--- config.mk ---
export PLATFORM = asap7
export DESIGN_NAME = dual_rail_linear_map
export DESIGN_NICKNAME = d
export VERILOG_FILES = /design/src/rtl/dual_rail_linear_map.sv
export SDC_FILE = /design/constraint.sdc
export NUM_CORES = 1
export LEC_CHECK = 0
export BUFFER_PORTS_ARGS = -buffer_cell BUFx2_ASAP7_75t_R
export CAP_MARGIN = 20
export CORE_MARGIN = 1
export CORE_UTILIZATION = 40
export CORNER = BC
export CTS_BUF_LIST = BUFx2_ASAP7_75t_R
export CTS_CLUSTER_DIAMETER = 15
export DETAILED_ROUTE_END_ITERATION = 10
export PLACE_DENSITY = 0.67
export SYNTH_ARGS = -nofsm -noshare
export SYNTH_HDL_FRONTEND = slang
export SYNTH_SLANG_ARGS = --single-unit
--- constraint.sdc ---
# times in ps, capacitances in fF
create_clock -name clk -period 605 [get_ports clk]
set_clock_uncertainty 15 [all_clocks]
set_input_delay 121 -clock clk [delete_from_list [all_inputs] [get_ports clk]]
set_output_delay 121 -clock clk [all_outputs]
set_load 2 [all_outputs]
--- src/rtl/dual_rail_linear_map.sv ---
// Pipelined dual-rail GF(2) linear map (out = M*in ^ C) with valid/ready handshake and codeword check.
// Optional macro DR_LINEAR_MAP_ERR_CNT_EN adds an 8-bit saturating invalid-token counter on err_cnt.
module dual_rail_linear_map #(
    parameter int                     WIDTH       = 8,
    parameter int                     PIPE_STAGES = 2,
    parameter logic [WIDTH*WIDTH-1:0] MAT0        = 64'hA0DEACAEC69E5243,
    parameter logic [WIDTH-1:0]       CONST0      = 8'h00,
    parameter logic [WIDTH*WIDTH-1:0] MAT1        = 64'h8040201008040201,
    parameter logic [WIDTH-1:0]       CONST1      = 8'h00
) (
    input  logic             clk,
    input  logic             rst_n,
    input  logic             in_valid,
    output logic             in_ready,
    input  logic [WIDTH-1:0] In_T,
    input  logic [WIDTH-1:0] In_F,
    input  logic             mode,
    output logic             out_valid,
    input  logic             out_ready,
    output logic [WIDTH-1:0] Out_T,
    output logic [WIDTH-1:0] Out_F,
    output logic             err,
`ifdef DR_LINEAR_MAP_ERR_CNT_EN
    output logic [7:0]       err_cnt,
`endif
    input  logic             err_clr
);

    // Dual-rail XOR cell, pairs are {T, F}; a spacer on either input yields a spacer.
    function automatic logic [1:0] dr_xor2(input logic [1:0] a, input logic [1:0] b);
        dr_xor2 = {(a[1] & b[0]) | (a[0] & b[1]), (a[1] & b[1]) | (a[0] & b[0])};
    endfunction

    function automatic logic dr_codeword_ok(input logic [WIDTH-1:0] t, input logic [WIDTH-1:0] f);
        dr_codeword_ok = &(t ^ f);
    endfunction

    // Returns {T rails, F rails}; a 1 in the constant swaps the rails of that output bit.
    function automatic logic [2*WIDTH-1:0] dr_map(input logic [WIDTH-1:0]       t,
                                                  input logic [WIDTH-1:0]       f,
                                                  input logic [WIDTH*WIDTH-1:0] m,
                                                  input logic [WIDTH-1:0]       c);
        logic [1:0]       acc;
        logic             have;
        logic [WIDTH-1:0] ot;
        logic [WIDTH-1:0] of;
        ot = '0;
        of = '0;
        for (int i = 0; i < WIDTH; i++) begin
            acc  = 2'b01;
            have = 1'b0;
            for (int j = 0; j < WIDTH; j++) begin
                if (m[i*WIDTH + j]) begin
                    acc  = have ? dr_xor2(acc, {t[j], f[j]}) : {t[j], f[j]};
                    have = 1'b1;
                end else begin
                    acc  = acc;
                end
            end
            acc   = c[i] ? {acc[0], acc[1]} : acc;
            ot[i] = acc[1];
            of[i] = acc[0];
        end
        dr_map = {ot, of};
    endfunction

    logic [WIDTH-1:0]   st_t_q [PIPE_STAGES];
    logic [WIDTH-1:0]   st_t_d [PIPE_STAGES];
    logic [WIDTH-1:0]   st_f_q [PIPE_STAGES];
    logic [WIDTH-1:0]   st_f_d [PIPE_STAGES];
    logic [PIPE_STAGES-1:0] st_v_q;
    logic [PIPE_STAGES-1:0] st_v_d;
    logic               acc_q;
    logic               acc_d;
    logic               err_q;
    logic               err_d;
    logic               stall_s;
    logic               accept_s;
    logic               tok_ok_s;
    logic               bad_s;
    logic [2*WIDTH-1:0] map0_s;
    logic [2*WIDTH-1:0] map1_s;
    logic [2*WIDTH-1:0] map_s;

    assign stall_s  = out_valid & ~out_ready;
    assign in_ready = rst_n & ~stall_s & ~acc_q;
    assign accept_s = in_valid & in_ready;
    assign tok_ok_s = dr_codeword_ok(In_T, In_F);
    assign bad_s    = accept_s & ~tok_ok_s;
    assign map0_s   = dr_map(In_T, In_F, MAT0, CONST0);
    assign map1_s   = dr_map(In_T, In_F, MAT1, CONST1);
    assign map_s    = mode ? map1_s : map0_s;

    // Pipeline advance: stage 1 takes the mapped token or a spacer, all stages freeze on stall.
    always_comb begin
        st_t_d = st_t_q;
        st_f_d = st_f_q;
        st_v_d = st_v_q;
        if (!stall_s) begin
            if (accept_s && tok_ok_s) begin
                st_t_d[0] = map_s[2*WIDTH-1:WIDTH];
                st_f_d[0] = map_s[WIDTH-1:0];
                st_v_d[0] = 1'b1;
            end else begin
                st_t_d[0] = '0;
                st_f_d[0] = '0;
                st_v_d[0] = 1'b0;
            end
            for (int s = 1; s < PIPE_STAGES; s++) begin
                st_t_d[s] = st_t_q[s-1];
                st_f_d[s] = st_f_q[s-1];
                st_v_d[s] = st_v_q[s-1];
            end
        end else begin
            st_v_d = st_v_q;
        end
    end

    // Acceptance throttle and sticky error flag (a new error beats a clear).
    always_comb begin
        acc_d = acc_q;
        err_d = err_q;
        if (accept_s) begin
            acc_d = 1'b1;
        end else if (!stall_s) begin
            acc_d = 1'b0;
        end else begin
            acc_d = acc_q;
        end
        if (bad_s) begin
            err_d = 1'b1;
        end else if (err_clr) begin
            err_d = 1'b0;
        end else begin
            err_d = err_q;
        end
    end

    // State registers; reset fills every stage with spacer.
    always_ff @(posedge clk or negedge rst_n) begin
        if (!rst_n) begin
            for (int s = 0; s < PIPE_STAGES; s++) begin
                st_t_q[s] <= '0;
                st_f_q[s] <= '0;
            end
            st_v_q <= '0;
            acc_q  <= 1'b0;
            err_q  <= 1'b0;
        end else begin
            st_t_q <= st_t_d;
            st_f_q <= st_f_d;
            st_v_q <= st_v_d;
            acc_q  <= acc_d;
            err_q  <= err_d;
        end
    end

    assign out_valid = st_v_q[PIPE_STAGES-1];
    assign Out_T     = st_t_q[PIPE_STAGES-1];
    assign Out_F     = st_f_q[PIPE_STAGES-1];
    assign err       = err_q;

`ifdef DR_LINEAR_MAP_ERR_CNT_EN
    logic [7:0] err_cnt_q;
    logic [7:0] err_cnt_d;

    // Saturating count of rejected tokens; a coincident error survives the clear as 1.
    always_comb begin
        err_cnt_d = err_cnt_q;
        if (err_clr) begin
            err_cnt_d = bad_s ? 8'd1 : 8'd0;
        end else if (bad_s && (err_cnt_q != 8'hFF)) begin
            err_cnt_d = err_cnt_q + 8'd1;
        end else begin
            err_cnt_d = err_cnt_q;
        end
    end

    // Counter register.
    always_ff @(posedge clk or negedge rst_n) begin
        if (!rst_n) begin
            err_cnt_q <= 8'd0;
        end else begin
            err_cnt_q <= err_cnt_d;
        end
    end

    assign err_cnt = err_cnt_q;
`endif

endmodule
--- asap7_excerpts/config.mk ---
# Some lines of asap7/config.mk
# The design's config.mk overrides what is set with ?=.
export DONT_USE_CELLS          = *x1p*_ASAP7* *xp*_ASAP7*
export DONT_USE_CELLS          += SDF* ICG*
export IO_PLACER_H             ?= M4
export IO_PLACER_V             ?= M5
export PLACE_DENSITY ?= 0.60
export MIN_ROUTING_LAYER       ?= M2
export MIN_CLK_ROUTING_LAYER   ?= M4
export MAX_ROUTING_LAYER       ?= M7
--- asap7_excerpts/tech.lef ---
# Some lines of asap7/lef/asap7_tech_1x_201209.lef
LAYER M2
  TYPE ROUTING ;
  DIRECTION HORIZONTAL ;
  WIDTH 0.018 ;
  PITCH 0.045 0.036 ;
END M2
LAYER M3
  TYPE ROUTING ;
  DIRECTION VERTICAL ;
  PITCH 0.036 ;
  WIDTH 0.018 ;
END M3
LAYER M4
  TYPE ROUTING ;
  DIRECTION HORIZONTAL ;
  PITCH 0.048 ;
  WIDTH 0.024 ;
END M4
LAYER M5
  TYPE ROUTING ;
  DIRECTION VERTICAL ;
  PITCH 0.048 ;
  WIDTH 0.024 ;
END M5
LAYER M6
  TYPE ROUTING ;
  DIRECTION HORIZONTAL ;
  PITCH 0.064 ;
  WIDTH 0.032 ;
END M6
LAYER M7
  TYPE ROUTING ;
  DIRECTION VERTICAL ;
  PITCH 0.064 ;
  WIDTH 0.032 ;
  TYPE ROUTING ;
  DIRECTION VERTICAL ;
END M7
# Some lines of asap7/lef/asap7sc7p5t_28_R_1x_220121a.lef
SITE asap7sc7p5t
  CLASS CORE ;
  SIZE 0.054 BY 0.270 ;
END asap7sc7p5t
--- asap7_excerpts/setRC.tcl ---
# Some lines of asap7/setRC.tcl
# Resistance in kohm and capacitance in fF, per um of wire. Final timing uses extracted values instead.
set_layer_rc -layer M2 -resistance 4.62311E-02 -capacitance 1.84542E-01
set_layer_rc -layer M3 -resistance 3.63251E-02 -capacitance 1.53955E-01
set_layer_rc -layer M4 -resistance 2.03083E-02 -capacitance 1.89434E-01
set_layer_rc -layer M5 -resistance 1.93005E-02 -capacitance 1.71593E-01
set_layer_rc -layer M6 -resistance 1.18619E-02 -capacitance 1.76146E-01
set_layer_rc -layer M7 -resistance 1.25311E-02 -capacitance 1.47030E-01
set_wire_rc -signal -resistance 3.23151E-02 -capacitance 1.73323E-01
set_wire_rc -clock -resistance 5.13971E-02 -capacitance 1.44549E-01
--- asap7_excerpts/cells.lib ---
/* Excerpt of the cell library that the flow read, with its values unchanged. Cells: for some kinds
   of gate, the type with the most instances after synthesis of run 1. Some cells of the worst setup
   path after synthesis of run 1 are included. Delay tables are given for some arcs of that path,
   cut to the rows and columns near its slews and loads. Units and nominal conditions, the same in
   each file, are given once. Other cells, attributes and tables are omitted. */
/* asap7/lib/NLDM/asap7sc7p5t_AO_RVT_FF_nldm_211120.lib.gz */
library (asap7sc7p5t_AO_RVT_FF_nldm_211120) {
  delay_model : table_lookup;
  capacitive_load_unit (1,ff);
  leakage_power_unit : "1pW";
  time_unit : "1ps";
  voltage_unit : "1V";
  input_threshold_pct_fall : 50;
  input_threshold_pct_rise : 50;
  nom_temperature : 0;
  nom_voltage : 0.77;
  output_threshold_pct_fall : 50;
  output_threshold_pct_rise : 50;
  slew_lower_threshold_pct_fall : 10;
  slew_lower_threshold_pct_rise : 10;
  slew_upper_threshold_pct_fall : 90;
  slew_upper_threshold_pct_rise : 90;
  operating_conditions (PVT_0P77V_0C) {
    process : 1;
    temperature : 0;
    voltage : 0.77;
  }
  cell (AO22x1_ASAP7_75t_R) {
    area : 0.13122;
    leakage_power () {
      value : 71.8776;
    }
    pin (Y) {
      direction : output;
      function : "(A1 * A2) + (B1 * B2)";
    }
    pin (A1) {
      direction : input;
      capacitance : 0.415121;
    }
    pin (A2) {
      direction : input;
      capacitance : 0.451093;
    }
    pin (B1) {
      direction : input;
      capacitance : 0.439486;
    }
    pin (B2) {
      direction : input;
      capacitance : 0.466129;
    }
  }
}
/* asap7/lib/NLDM/asap7sc7p5t_INVBUF_RVT_FF_nldm_220122.lib.gz */
library (asap7sc7p5t_INVBUF_RVT_FF_nldm_211120) {
  cell (BUFx2_ASAP7_75t_R) {
    area : 0.0729;
    leakage_power () {
      value : 86.9786;
    }
    pin (Y) {
      direction : output;
      function : "A";
    }
    pin (A) {
      direction : input;
      capacitance : 0.577042;
    }
  }
  cell (INVx1_ASAP7_75t_R) {
    area : 0.04374;
    leakage_power () {
      value : 32.6162;
    }
    pin (Y) {
      direction : output;
      function : "!A";
    }
    pin (A) {
      direction : input;
      capacitance : 0.683716;
    }
  }
}
/* asap7/lib/NLDM/asap7sc7p5t_SIMPLE_RVT_FF_nldm_211120.lib.gz */
library (asap7sc7p5t_SIMPLE_RVT_FF_nldm_250407) {
  lu_table_template (delay_template_7x7) {
    variable_1 : input_net_transition;
    variable_2 : total_output_net_capacitance;
  }
  cell (AND3x1_ASAP7_75t_R) {
    area : 0.08748;
    pin (Y) {
      direction : output;
      function : "(A * B * C)";
      timing () {
        related_pin : "C";
        timing_sense : positive_unate;
        timing_type : combinational;
        cell_rise (delay_template_7x7) {
          index_1 ("10, 20");
          index_2 ("2.88, 5.76, 11.52");
          values ( \
            "24.8589, 32.8505, 48.1122", \
            "26.0782, 34.0846, 49.3432" \
          );
        }
      }
    }
    pin (A) {
      direction : input;
      capacitance : 0.653322;
    }
    pin (B) {
      direction : input;
      capacitance : 0.612447;
    }
    pin (C) {
      direction : input;
      capacitance : 0.645417;
    }
  }
  cell (NAND2x1_ASAP7_75t_R) {
    area : 0.08748;
    cell_leakage_power : 73.0228;
    leakage_power () {
      value : 73.0228;
    }
    pin (Y) {
      direction : output;
      function : "(!A) + (!B)";
    }
    pin (A) {
      direction : input;
      capacitance : 1.07898;
    }
    pin (B) {
      direction : input;
      capacitance : 1.08055;
    }
  }
  cell (OR2x2_ASAP7_75t_R) {
    area : 0.08748;
    pin (Y) {
      direction : output;
      function : "(A) + (B)";
      timing () {
        related_pin : "B";
        timing_sense : positive_unate;
        timing_type : combinational;
        cell_rise (delay_template_7x7) {
          index_1 ("5, 10, 20");
          index_2 ("1.44, 2.88");
          values ( \
            "13.5232, 15.8733", \
            "15.043, 17.3886", \
            "17.8193, 20.1622" \
          );
        }
      }
    }
    pin (A) {
      direction : input;
      capacitance : 0.574119;
    }
    pin (B) {
      direction : input;
      capacitance : 0.572042;
    }
  }
}
/* asap7/lib/NLDM/asap7sc7p5t_SEQ_RVT_FF_nldm_220123.lib */
library (asap7sc7p5t_SEQ_RVT_FF_nldm_220123) {
  cell (DFFASRHQNx1_ASAP7_75t_R) {
    area : 0.37908;
    leakage_power () {
      value : 190.671;
    }
    pin (QN) {
      direction : output;
      function : "IQN";
    }
    pin (CLK) {
      direction : input;
      capacitance : 0.503152;
    }
    pin (D) {
      direction : input;
      capacitance : 0.623429;
    }
    pin (RESETN) {
      direction : input;
      capacitance : 0.802909;
    }
    pin (SETN) {
      direction : input;
      capacitance : 1.16446;
    }
    ff (IQN,IQNN) {
      clear : "!SETN";
      clocked_on : "CLK";
      next_state : "!D";
      preset : "!RESETN";
    }
  }
}
# The excerpt's cells in the synthesized netlist of run 1
[synth_cell_usage]
columns = ["cell", "n", "total_area_um2"]
rows = [
  ["DFFASRHQNx1", 36, 13.647],
  ["INVx1", 36, 1.575],
  ["BUFx2", 27, 1.968],
  ["AO22x1", 26, 3.412],
  ["NAND2x1", 18, 1.575],
  ["OR2x2", 16, 1.400],
  ["AND3x1", 1, 0.087],
  ["other types (17)", 69, 8.938],
  ["total", 229, 32.601],
]

# Worst setup path after synthesis of run 1, arc by arc
# No wires, ideal clock.
[synth_launch]
kind = "input to output"
port_arrival_ps = 121.0
[synth_path_arcs]
columns = ["cell", "arc", "edge_in_out", "input_slew_ps", "output_load_fF", "cell_delay_ps"]
rows = [
  ["OR2x2", "B->Y", "rise->rise", 0.0, 2.80, 14.2],
  ["AND3x1", "C->Y", "rise->rise", 12.0, 4.12, 28.5],
]
[synth_path_end]
arrival_ps = 163.8
required_time_ps = 469.0
setup_slack_ps = 305.2

==> results of run 1 <==
[metrics by stage]
step	hold slack (ps)	utilization [%]
floorplan	21.0	-
global placement	22.3	45.6
detailed placement	22.6	46.4
CTS	22.9	47.1
global route	24.7	47.1
finish	23.2	47.1
[worst max path at each step]
stage	cells past startpoint	startpoint	slack (ps)	endpoint
CTS	3	rst_n	234	in_ready
global route	3	rst_n	229	in_ready
finish	3	rst_n	237	in_ready
floorplan	2	out_ready	305	in_ready
global placement	3	rst_n	236	in_ready
detailed placement	3	rst_n	235	in_ready
[critical path: stages]
cell,delay (ps)
BUFx2,53
AND3x1,36
BUFx2,19
[cells in the final DEF, fill, tap and decap left out, types with 2 or more instances in the layout]
master / count
DFFASRHQNx1: 36
XOR2x1: 2
TIEHIx1: 36
NAND2x1: 18
XOR2x2: 6
AO32x1: 9
OR2x2: 16
AO21x1: 5
AO32x2: 7
INVx1: 36
AO22x1: 26
OA21x2: 16
AO22x2: 2
BUFx2: 46
AO221x1: 12
[registers in the layout, summed over array words and instances (netlist names)]
| register | cells |
|---|---|
| err | 1 |
| Out_T | 8 |
| st_f_q | 8 |
| st_v_q | 2 |
| Out_F | 8 |
| st_t_q | 8 |
| acc_q | 1 |
[area by class of cell]
type	count	area, µm²	share of cell area, %
multi-input cells	126	14.8	39.4
flip-flops and latches	36	13.6	36.3
repair buffers	42	3.50	9.31
well taps	66	1.92	5.12
inverters	36	1.57	4.19
tie cells	36	1.57	4.19
clock buffers	6	0.437	1.16
clock inverters	2	0.131	0.349
[metal layers]
layer | vias up | GRT usage, % | wire length, µm
M1 | 859 | - | -
M2 | 1217 | 13.1 | 219
M3 | 95 | 11.3 | 265
M4 | 25 | 1.77 | 42
M5 | 0 | 2.32 | 25
M6 | 0 | 0 | 0
M7 | - | 0 | 0
[cell families after synthesis]
logic type | count (synthesis)
AO/OA/AOI/OAI | 79
XOR/XNOR | 8
buffers and inverters | 66
flip-flops | 36
other | 1
AND/OR/NAND/NOR | 39
[power breakdown]
part / leakage [nW] / internal, mW / switching (mW)
clock network: 0.342 / 0.0147 / 0.0305
registers: 3.59 / 0.0494 / 0.000426
logic: 14.4 / 0.0141 / 0.0165
total: 18.3 / 0.0782 / 0.0474
==> summary.txt, run 1 <==
Routing
  • Initial drt markers: between 90 and 100
  • Initial DRT Pass Iterations: 4
  • Vias per cell: approximately 6.3
  • DRT Wirelength: between 500 and 600 µm
  • Vias: 2196
  • Mean routed wirelength per cell: ~1.6 µm
  • DRC viols: 0
  • Post-route ant nets: 0

Synth
  • Synth cell types: 24
  • Post-Synthesis Cells: 229
  • Top cells by count, synth: DFFASRHQNx1 (36), INVx1 (36), BUFx2 (27)
  • Yosys Warn Count: 1
  • Synth top area cells: DFFASRHQNx1 (42%), AO22x1 (10%), BUFx2 (6.0%)
  • Simple-gate area share of the yosys netlist: 11.5%
  • Area of the mapped netlist: roughly 33 µm²
  • Synth top area share: 41.9%
  • Compound-Gate Fraction of Synth Area: approximately 30%
  • Xor/xnor share of the synthesized area: 4.03%
  • Largest family of logic cells by synthesized area: compound AO/OA/AOI/OAI gates
  • Async S/R FF share, synth: 100%
  • Leading area contributor after synthesis: DFFASRHQNx1
  • Syn_area_per_cell: around 0.14 µm²
  • Register area share after synthesis: 41.9%
  • Primary FF master, synth: DFFASRHQNx1
  • Area share of fa/ha/maj cells after synthesis: 0%
  • Flops & latches, synth: 36

Clocking
  • H-tree levels: 2
  • Post-cts repair resize count: 0
  • CTS tree: done
  • Clock Pin Slew Worst Setup and Hold Paths: approximately 24 ps
  • Worst-Skew Late Latency: between 30 and 40 ps
  • Max Buffers Root-to-Sink: 2
  • CTS buffer count: 5
  • CTS root buf: BUFx2
  • Clk sink count: 36
  • Number of setup buffers added after CTS: 0
  • Hold-fix buffers, CTS: 0

STA
  • Setup TNS: 0 ps
  • Final Max Slew Viols: 0
  • Worst-margin pin slew: about 120 ps
  • Max Fclk: roughly 2.7 GHz
  • Fin worst setup slack: about 240 ps
  • RSZ-0062 raised after global routing: no
  • Endpoints failing setup: 0
  • Crit path time final: ~370 ps
  • Period utilization: about 61%
  • Rel. slew slack: a little over three fifths
  • Fin. Hold Viols: 0

Run status
  • Status: finished, final reports clean

Min path
  • Worst Hold Path EP: st_v_q[1]
  • Hold Crit Class: flop to flop
  • Hold depth: 1
  • Hold Path Origin: st_v_q[0]

Critical path
  • Setup crit start kind: input pin
  • CP arrival: ~230 ps
  • Critical path peak fanout: 37
  • R2r worst-path depth: 4
  • FF-to-FF setup slack: roughly 420 ps
  • Worst reg2reg startpoint: st_v_q[1]
  • FF-to-FF End: st_f_q[12]
  • Worst Path Required: between 400 and 500 ps
  • CP Class: input pin to primary output
  • CP endpoint kind: primary output

Global route
  • Global route overflow: 0
  • Largest net degree at the start of global routing: 38
  • First-pass GRT wire length: roughly 940 µm
  • Total GRT Usage: 5.82%
  • Vias in the first global route: around 2k

Power
  • Pwr dens: roughly 3300 nW/µm²
  • Overall power consumption: about 0.13 mW
  • Leakage: between 15 and 20 nW
  • Worst vdd rail ir drop: between 0.7 and 0.8 mV

Cells and area
  • Final instance area: ~38 µm²
  • Fraction of layout cells with a size suffix above 1: about a third
  • P&R area growth vs syn: 15.3%
  • Fill count: about 450
  • Non-filler instance count after layout: 350
  • Final nets: slightly above 300
  • N_diodes: 0

Floorplan
  • IO Pins: roughly 40
  • Row cnt: 33
  • Initial Util: 40.8%
  • Core area: about 80 µm²
  • Die area: 122 µm²
  • Chip Height: roughly 11 µm
  • Die width: approximately 11 µm

Place
  • IO buf count: 40
  • Dpl cells: about 340
  • Dpl hpwl: 407 µm
  • Placement Setup Slack: about 230 ps
  • Placed Instance Area: approximately 37 µm²
  • Placer Congestion: between 0.5 and 0.6

Job
  • Max cap viols: 0
No activity file was read; power rests on OpenSTA's default activity.
==> inputs of run 2 (changes only) <==
Settings changed: ABC_AREA from default to 1, PLACE_DENSITY 0.67 to 0.69.
Clock period 605 ps to 300 ps, I/O delays scaled along.
==> summary.txt, run 2 <==
Run status
  • Status: finished, final reports clean

Synth
  • Synth top area cells: DFFASRHQNx1 (38%), AO21x1 (7.8%), OAI21x1 (7.2%)
  • Top cells by count, synth: DFFASRHQNx1 (36), AO21x1 (32), INVx1 (29)
  • Syn_area_per_cell: 0.137 µm² (-3.5%)
  • Area of the mapped netlist: 35.7 µm² (+9.6%)
  • Leading area contributor after synthesis: DFFASRHQNx1
  • Yosys Warn Count: 1 (unchanged)
  • Synth cell types: 27 (+13%)
  • Register area share after synthesis: 38.2% (-3.7 points)
  • Async S/R FF share, synth: 100% (unchanged)
  • Flops & latches, synth: 36 (unchanged)
  • Post-Synthesis Cells: 260 (+14%)
  • Synth top area share: 38.2% (-3.7 points)
  • Primary FF master, synth: DFFASRHQNx1
  • Most numerous cell in the Yosys netlist: DFFASRHQNx1

Power
  • Worst vdd rail ir drop: 1.47 mV (+88%)
  • Leakage: 18.2 nW (-0.53%)
  • Overall power consumption: 0.270 mW (+110%)
  • Pwr dens: 6740 nW/µm² (+100%)

Global route
  • Largest net degree at the start of global routing: 37 (-2.6%)
  • First-pass GRT wire length: 1020 µm (+8.4%)
  • Vias in the first global route: 2169 (+5.5%)
  • Global route overflow: 0 (unchanged)
  • Total GRT Usage: 5.81% (-0.011 points)

Cells and area
  • Most common library cell in the layout ignoring fill and taps: BUFx2
  • Final nets: 334 (+9.5%)
  • Fraction of layout cells with a size suffix above 1: 24.3% (-11 points)
  • N_diodes: 0 (unchanged)
  • Non-filler instance count after layout: 381 (+8.9%)
  • Commonest non-fill, non-tap cells in the layout: BUFx2 (47), DFFASRHQNx1 (36), TIEHIx1 (36), AO21x1 (32), INVx1 (29)
  • Final instance area: 40.0 µm² (+6.5%)
  • P&R area growth vs syn: 12.0%

Critical path
  • Critical-path cell list: NOR2x2 > INVx4 > AND3x4 > BUFx2
  • Worst Path Required: 225 ps (-244 ps)
  • CP endpoint kind: primary output
  • Crit-path max cell delay: 51 ps (-3 ps)
  • Slowest stage cell, crit path: DFFASRHQNx1
  • CP arrival: 170 ps (-62 ps)
  • Setup crit start kind: flop
  • Critical path peak fanout: 18 (-51%)
  • CP Class: flop to primary output

Min path
  • Hold Crit Class: input pin to flop

STA
  • Endpoints failing setup: 0 (unchanged)
  • RSZ-0062 raised after global routing: no
  • Max Fclk: approximately 4.1 GHz
  • Rel. slew slack: 75.6% (+12 points)
  • Worst-margin pin slew: 78.1 ps (-39.2 ps)
  • Final Max Slew Viols: 0 (unchanged)
  • Period utilization: ~82%
  • Setup TNS: 0 ps (unchanged)
  • Crit path time final: around 240 ps
  • Fin. Hold Viols: 0 (unchanged)

Routing
  • Post-route ant nets: 0 (unchanged)
  • Mean routed wirelength per cell: 1.55 µm (-1.8%)
  • Vias per cell: 6.06 (-3.4%)
  • Initial drt markers: 71 (-26%)
  • DRC viols: 0 (unchanged)
  • WL M4: 49 µm (+17%)
  • Vias: 2310 (+5.2%)
  • Routed M3 length: 266 µm (+0.38%)
  • Wl on M2: 246 µm (+12%)
  • Initial DRT Pass Iterations: 2 (-2)
  • DRT Wirelength: 590 µm (+6.9%)

Job
  • Max cap viols: 0 (unchanged)

Clocking
  • H-tree levels: 2 (unchanged)
  • Clock Pin Slew Worst Setup and Hold Paths: 23 ps (about the same)
  • Hold-fix buffers, CTS: 0 (unchanged)
  • CTS buffer count: 5 (unchanged)
  • CTS tree: done
  • Post-cts repair resize count: 0 (unchanged)
  • Number of setup buffers added after CTS: 0 (unchanged)
  • Worst-Skew Late Latency: 37 ps (about the same)
  • Clk sink count: 36 (unchanged)
  • CTS root buf: BUFx2
  • Max Buffers Root-to-Sink: 2 (unchanged)

Floorplan
  • Die width: 11.5 µm (+3.8%)
  • Initial Util: 41.4% (+0.61 points)
  • Chip Height: 11.5 µm (+3.8%)
  • IO Pins: 41 (unchanged)
  • Core area: 86.3 µm² (+8.0%)
  • Die area: 131 µm² (+7.8%)
  • Row cnt: 34 (+3.0%)

Place
  • IO buf count: 40 (unchanged)
  • Dpl cells: 373 (+9.1%)
  • Dpl hpwl: 472 µm (+16%)
  • Placed Instance Area: 39.5 µm² (+6.6%)
  • Placer Congestion: 0.516 (about the same)
==> run 2: changes by cell type after synthesis, moves of 8 or more <==
cell	change
OAI22x1	+15
AO21x1	+27
OA21x2	-16
AO221x1	-12
NAND2x1	-8
OR2x2	-10
AOI21x1	+11
NOR2x1	+22
OAI21x1	+21
AO22x1	-21
==> run 2: logic make-up after synthesis <==
logic type / Yosys count / share of synthesized area (%)
AOI/OAI and AO/OA: 97 / 31.3
xor gates and xnor gates: 8 / 3.59
buffers and inverters: 64 / 12.4
DFF: 36 / 38.2
other: 1 / 0.122
and+or+nand+nor: 54 / 14.4
==> run 2: critical path: cells and delay by family (launching register included) <==
family,cells,cell delay [ps]
buffers and inverters,2,36
flip-flops,1,51
AND/OR/NAND/NOR,2,42
==> run 2: cell type report <==
type	instances	area [µm²]
Sequential cell	36	13.6
Tie cell	36	1.57
Clock inverter	1	0.0583
Inverter	31	1.46
Fill cell	486	46.2
Tap cell	68	1.98
Clock buffer	7	0.510
Timing Repair Buffer	43	3.18
Multi-Input combinational cell	159	17.6
==> run 2: final timing paths <==
check | start | end | slack, ps | cells after the start
max | st_v_q[1] | in_ready | 55 | 4
min | err_clr | err | 10 | 2
max reg2reg | st_v_q[1] | st_t_q[12] | 91 | 7
min reg2reg | st_v_q[0] | st_v_q[1] | 24 | 1
max in group asynchronous | rst_n | Out_F[0] | 222 | 2
min in group asynchronous | rst_n | err | 26 | 2
==> run 2: stage by stage <==
| stage | hold slack [ps] | utilization [%] | worst slack (ps) |
|---|---|---|---|
| floorplan | 22.8 | - | 88.0 |
| global placement | 24.2 | 45.8 | 69.5 |
| detailed placement | 24.3 | 45.8 | 68.3 |
| CTS | 8.87 | 46.4 | 55.3 |
| global route | 7.12 | 46.4 | 49.6 |
| finish | 9.79 | 46.4 | 55.1 |
==> run 2: layer usage <==
metal  track usage [%]  part of all wire (%)
M2                14.1                    42
M7                   0                     0
M4                1.62                   8.3
M3                10.5                    45
M6                   0                     0
M5                2.39                   4.7
==> run 2: where the power goes <==
group	switching [mW]	internal [mW]
sequential	0.000811	0.0993
combinational	0.0509	0.0306
clock	0.0564	0.0320
total	0.108	0.162
==> inputs of run 3 (changes only) <==
Settings changed: ABC_AREA 1 to 0, PLACE_DENSITY 0.69 to 0.67.
Clock period 300 ps to 240 ps, I/O delays scaled along.
==> summary.txt, run 3 (synthesis results as in run 1) <==
Floorplan
  • Die width: 11.0 µm (-3.7%)
  • Core area: 79.9 µm² (-7.4%)
  • Chip Height: 11.0 µm (-3.7%)
  • Initial Util: 40.8% (-0.61 points)
  • Row cnt: 33 (-2.9%)
  • Die area: 122 µm² (-7.3%)
  • IO Pins: 41 (unchanged)

STA
  • Final Max Slew Viols: 0 (unchanged)
  • Endpoints failing setup: 0 (unchanged)
  • Max Fclk: between 4 and 5 GHz
  • Period utilization: about nine tenths
  • Worst-margin pin slew: 81.1 ps (+3.00 ps)
  • Setup TNS: 0 ps (unchanged)
  • Fin. Hold Viols: 0 (unchanged)
  • RSZ-0062 raised after global routing: no
  • Crit path time final: about 220 ps
  • Rel. slew slack: 74.6% (-0.94 points)

Cells and area
  • Most common library cell in the layout ignoring fill and taps: BUFx2
  • N_diodes: 0 (unchanged)
  • Commonest non-fill, non-tap cells in the layout: BUFx2 (46), DFFASRHQNx1 (36), TIEHIx1 (36), INVx1 (36), AO22x1 (26)
  • Final nets: 308 (-7.8%)
  • Fraction of layout cells with a size suffix above 1: 35.5% (+11 points)
  • Final instance area: 37.5 µm² (-6.3%)
  • P&R area growth vs syn: 15.1%

Min path
  • Hold Crit Class: input pin to flop
  • Hold depth: 3 (+1)

Run status
  • Status: finished, final reports clean

Critical path
  • CP endpoint kind: primary output
  • Worst path top cell family by delay: flip-flops
  • CP Buf/Inv Count: 1 (-1)
  • Critical path peak fanout: 3 (-15)
  • Slowest stage cell, crit path: DFFASRHQNx1
  • Worst Path Required: 177 ps (-48 ps)
  • R2r worst-path depth: 4 (-3)
  • FF-to-FF setup slack: 52 ps (-39 ps)
  • CP Class: flop to primary output
  • CP arrival: 157 ps (-13 ps)
  • Crit-path max cell delay: 50 ps (about the same)
  • Setup crit start kind: flop
  • Stages on the worst setup path: 3 (-1)
  • Critical-path cell list: OR2x2 > AND3x1 > BUFx2

Global route
  • First-pass GRT wire length: 931 µm (-8.9%)
  • Global route overflow: 0 (unchanged)
  • Total GRT Usage: 5.78% (-0.026 points)
  • Vias in the first global route: 2066 (-4.7%)
  • Largest net degree at the start of global routing: 50 (+35%)

Place
  • IO buf count: 40 (unchanged)
  • Placer Congestion: 0.506 (-1.8%)
  • Dpl hpwl: 413 µm (-13%)
  • Placed Instance Area: 36.9 µm² (-6.6%)

Clocking
  • Worst-Skew Late Latency: 39 ps (+2 ps)
  • Max Buffers Root-to-Sink: 2 (unchanged)
  • Number of setup buffers added after CTS: 0 (unchanged)
  • Clk sink count: 36 (unchanged)
  • CTS root buf: BUFx2
  • H-tree levels: 2 (unchanged)
  • Clock Pin Slew Worst Setup and Hold Paths: 26 ps (+3 ps)
  • CTS tree: done
  • CTS buffer count: 5 (unchanged)

Routing
  • Vias per cell: 6.29 (+3.7%)
  • Vias: 2220 (-3.9%)
  • Initial DRT Pass Iterations: 5 (+3)
  • Initial drt markers: 113 (+59%)
  • DRC viols: 0 (unchanged)
  • Post-route ant nets: 0 (unchanged)
  • Mean routed wirelength per cell: 1.56 µm (+0.98%)
  • DRT Wirelength: 552 µm (-6.4%)

Power
  • Worst vdd rail ir drop: 2.26 mV (+54%)
  • Leakage: 17.9 nW (-1.9%)
  • Pwr dens: 8520 nW/µm² (+26%)
  • Overall power consumption: 0.320 mW (+18%)

Job
  • Max cap viols: 0 (unchanged)
## run 3: power breakdown
part	internal, mW	leakage, nW	switching [mW]
logic	0.0370	13.9	0.0421
registers	0.125	3.59	0.00110
clock network	0.0346	0.364	0.0802
## run 3: through the flow
step	hold slack (ps)	utilization, %	setup slack (ps)	instances
finish	6.60	47.0	19.8	353
global route	5.95	47.0	14.1	353
CTS	6.50	47.0	19.6	353
detailed placement	22.7	46.1	13.8	344
global placement	22.4	46.1	15.4	344
floorplan	16.1	-	27.3	264
## run 3: cell type report
| type | instances | area, µm² |
|---|---|---|
| tap | 66 | 1.92 |
| fill | 442 | 42.4 |
| tie | 36 | 1.57 |
| clock inverter | 3 | 0.219 |
| inverter | 36 | 1.57 |
| timing repair buffer | 45 | 3.40 |
| sequential | 36 | 13.6 |
| clock buffer | 5 | 0.365 |
| multi-input combinational | 126 | 14.8 |
## run 3: worst paths after layout
path / end / from
max: in_ready / st_v_q[1]
min: err / err_clr
max reg2reg: st_f_q[11] / st_v_q[1]
min reg2reg: st_v_q[1] / st_v_q[0]
max in group asynchronous: st_f_q[10] / rst_n
min in group asynchronous: st_v_q[1] / rst_n
## run 3: tightest hold or removal path, delay by kind of cell
family | cells | cell delay [ps]
buf+inv | 2 | 22
compound gates | 1 | 5
## run 3: per-layer routing
| metal | GRT usage [%] | wire, µm | vias up |
|---|---|---|---|
| M1 | - | - | 865 |
| M2 | 12.8 | 215 | 1196 |
| M3 | 11.0 | 253 | 131 |
| M4 | 1.97 | 53 | 28 |
| M5 | 2.70 | 30 | 0 |
| M6 | 0 | 0 | 0 |
| M7 | 0 | 0 | - |
## run 3: timing repair
action                    in CTS  in global routing
hold endpoints to repair       1                  0
resized for setup              0                  0
hold buffers                   1                  0
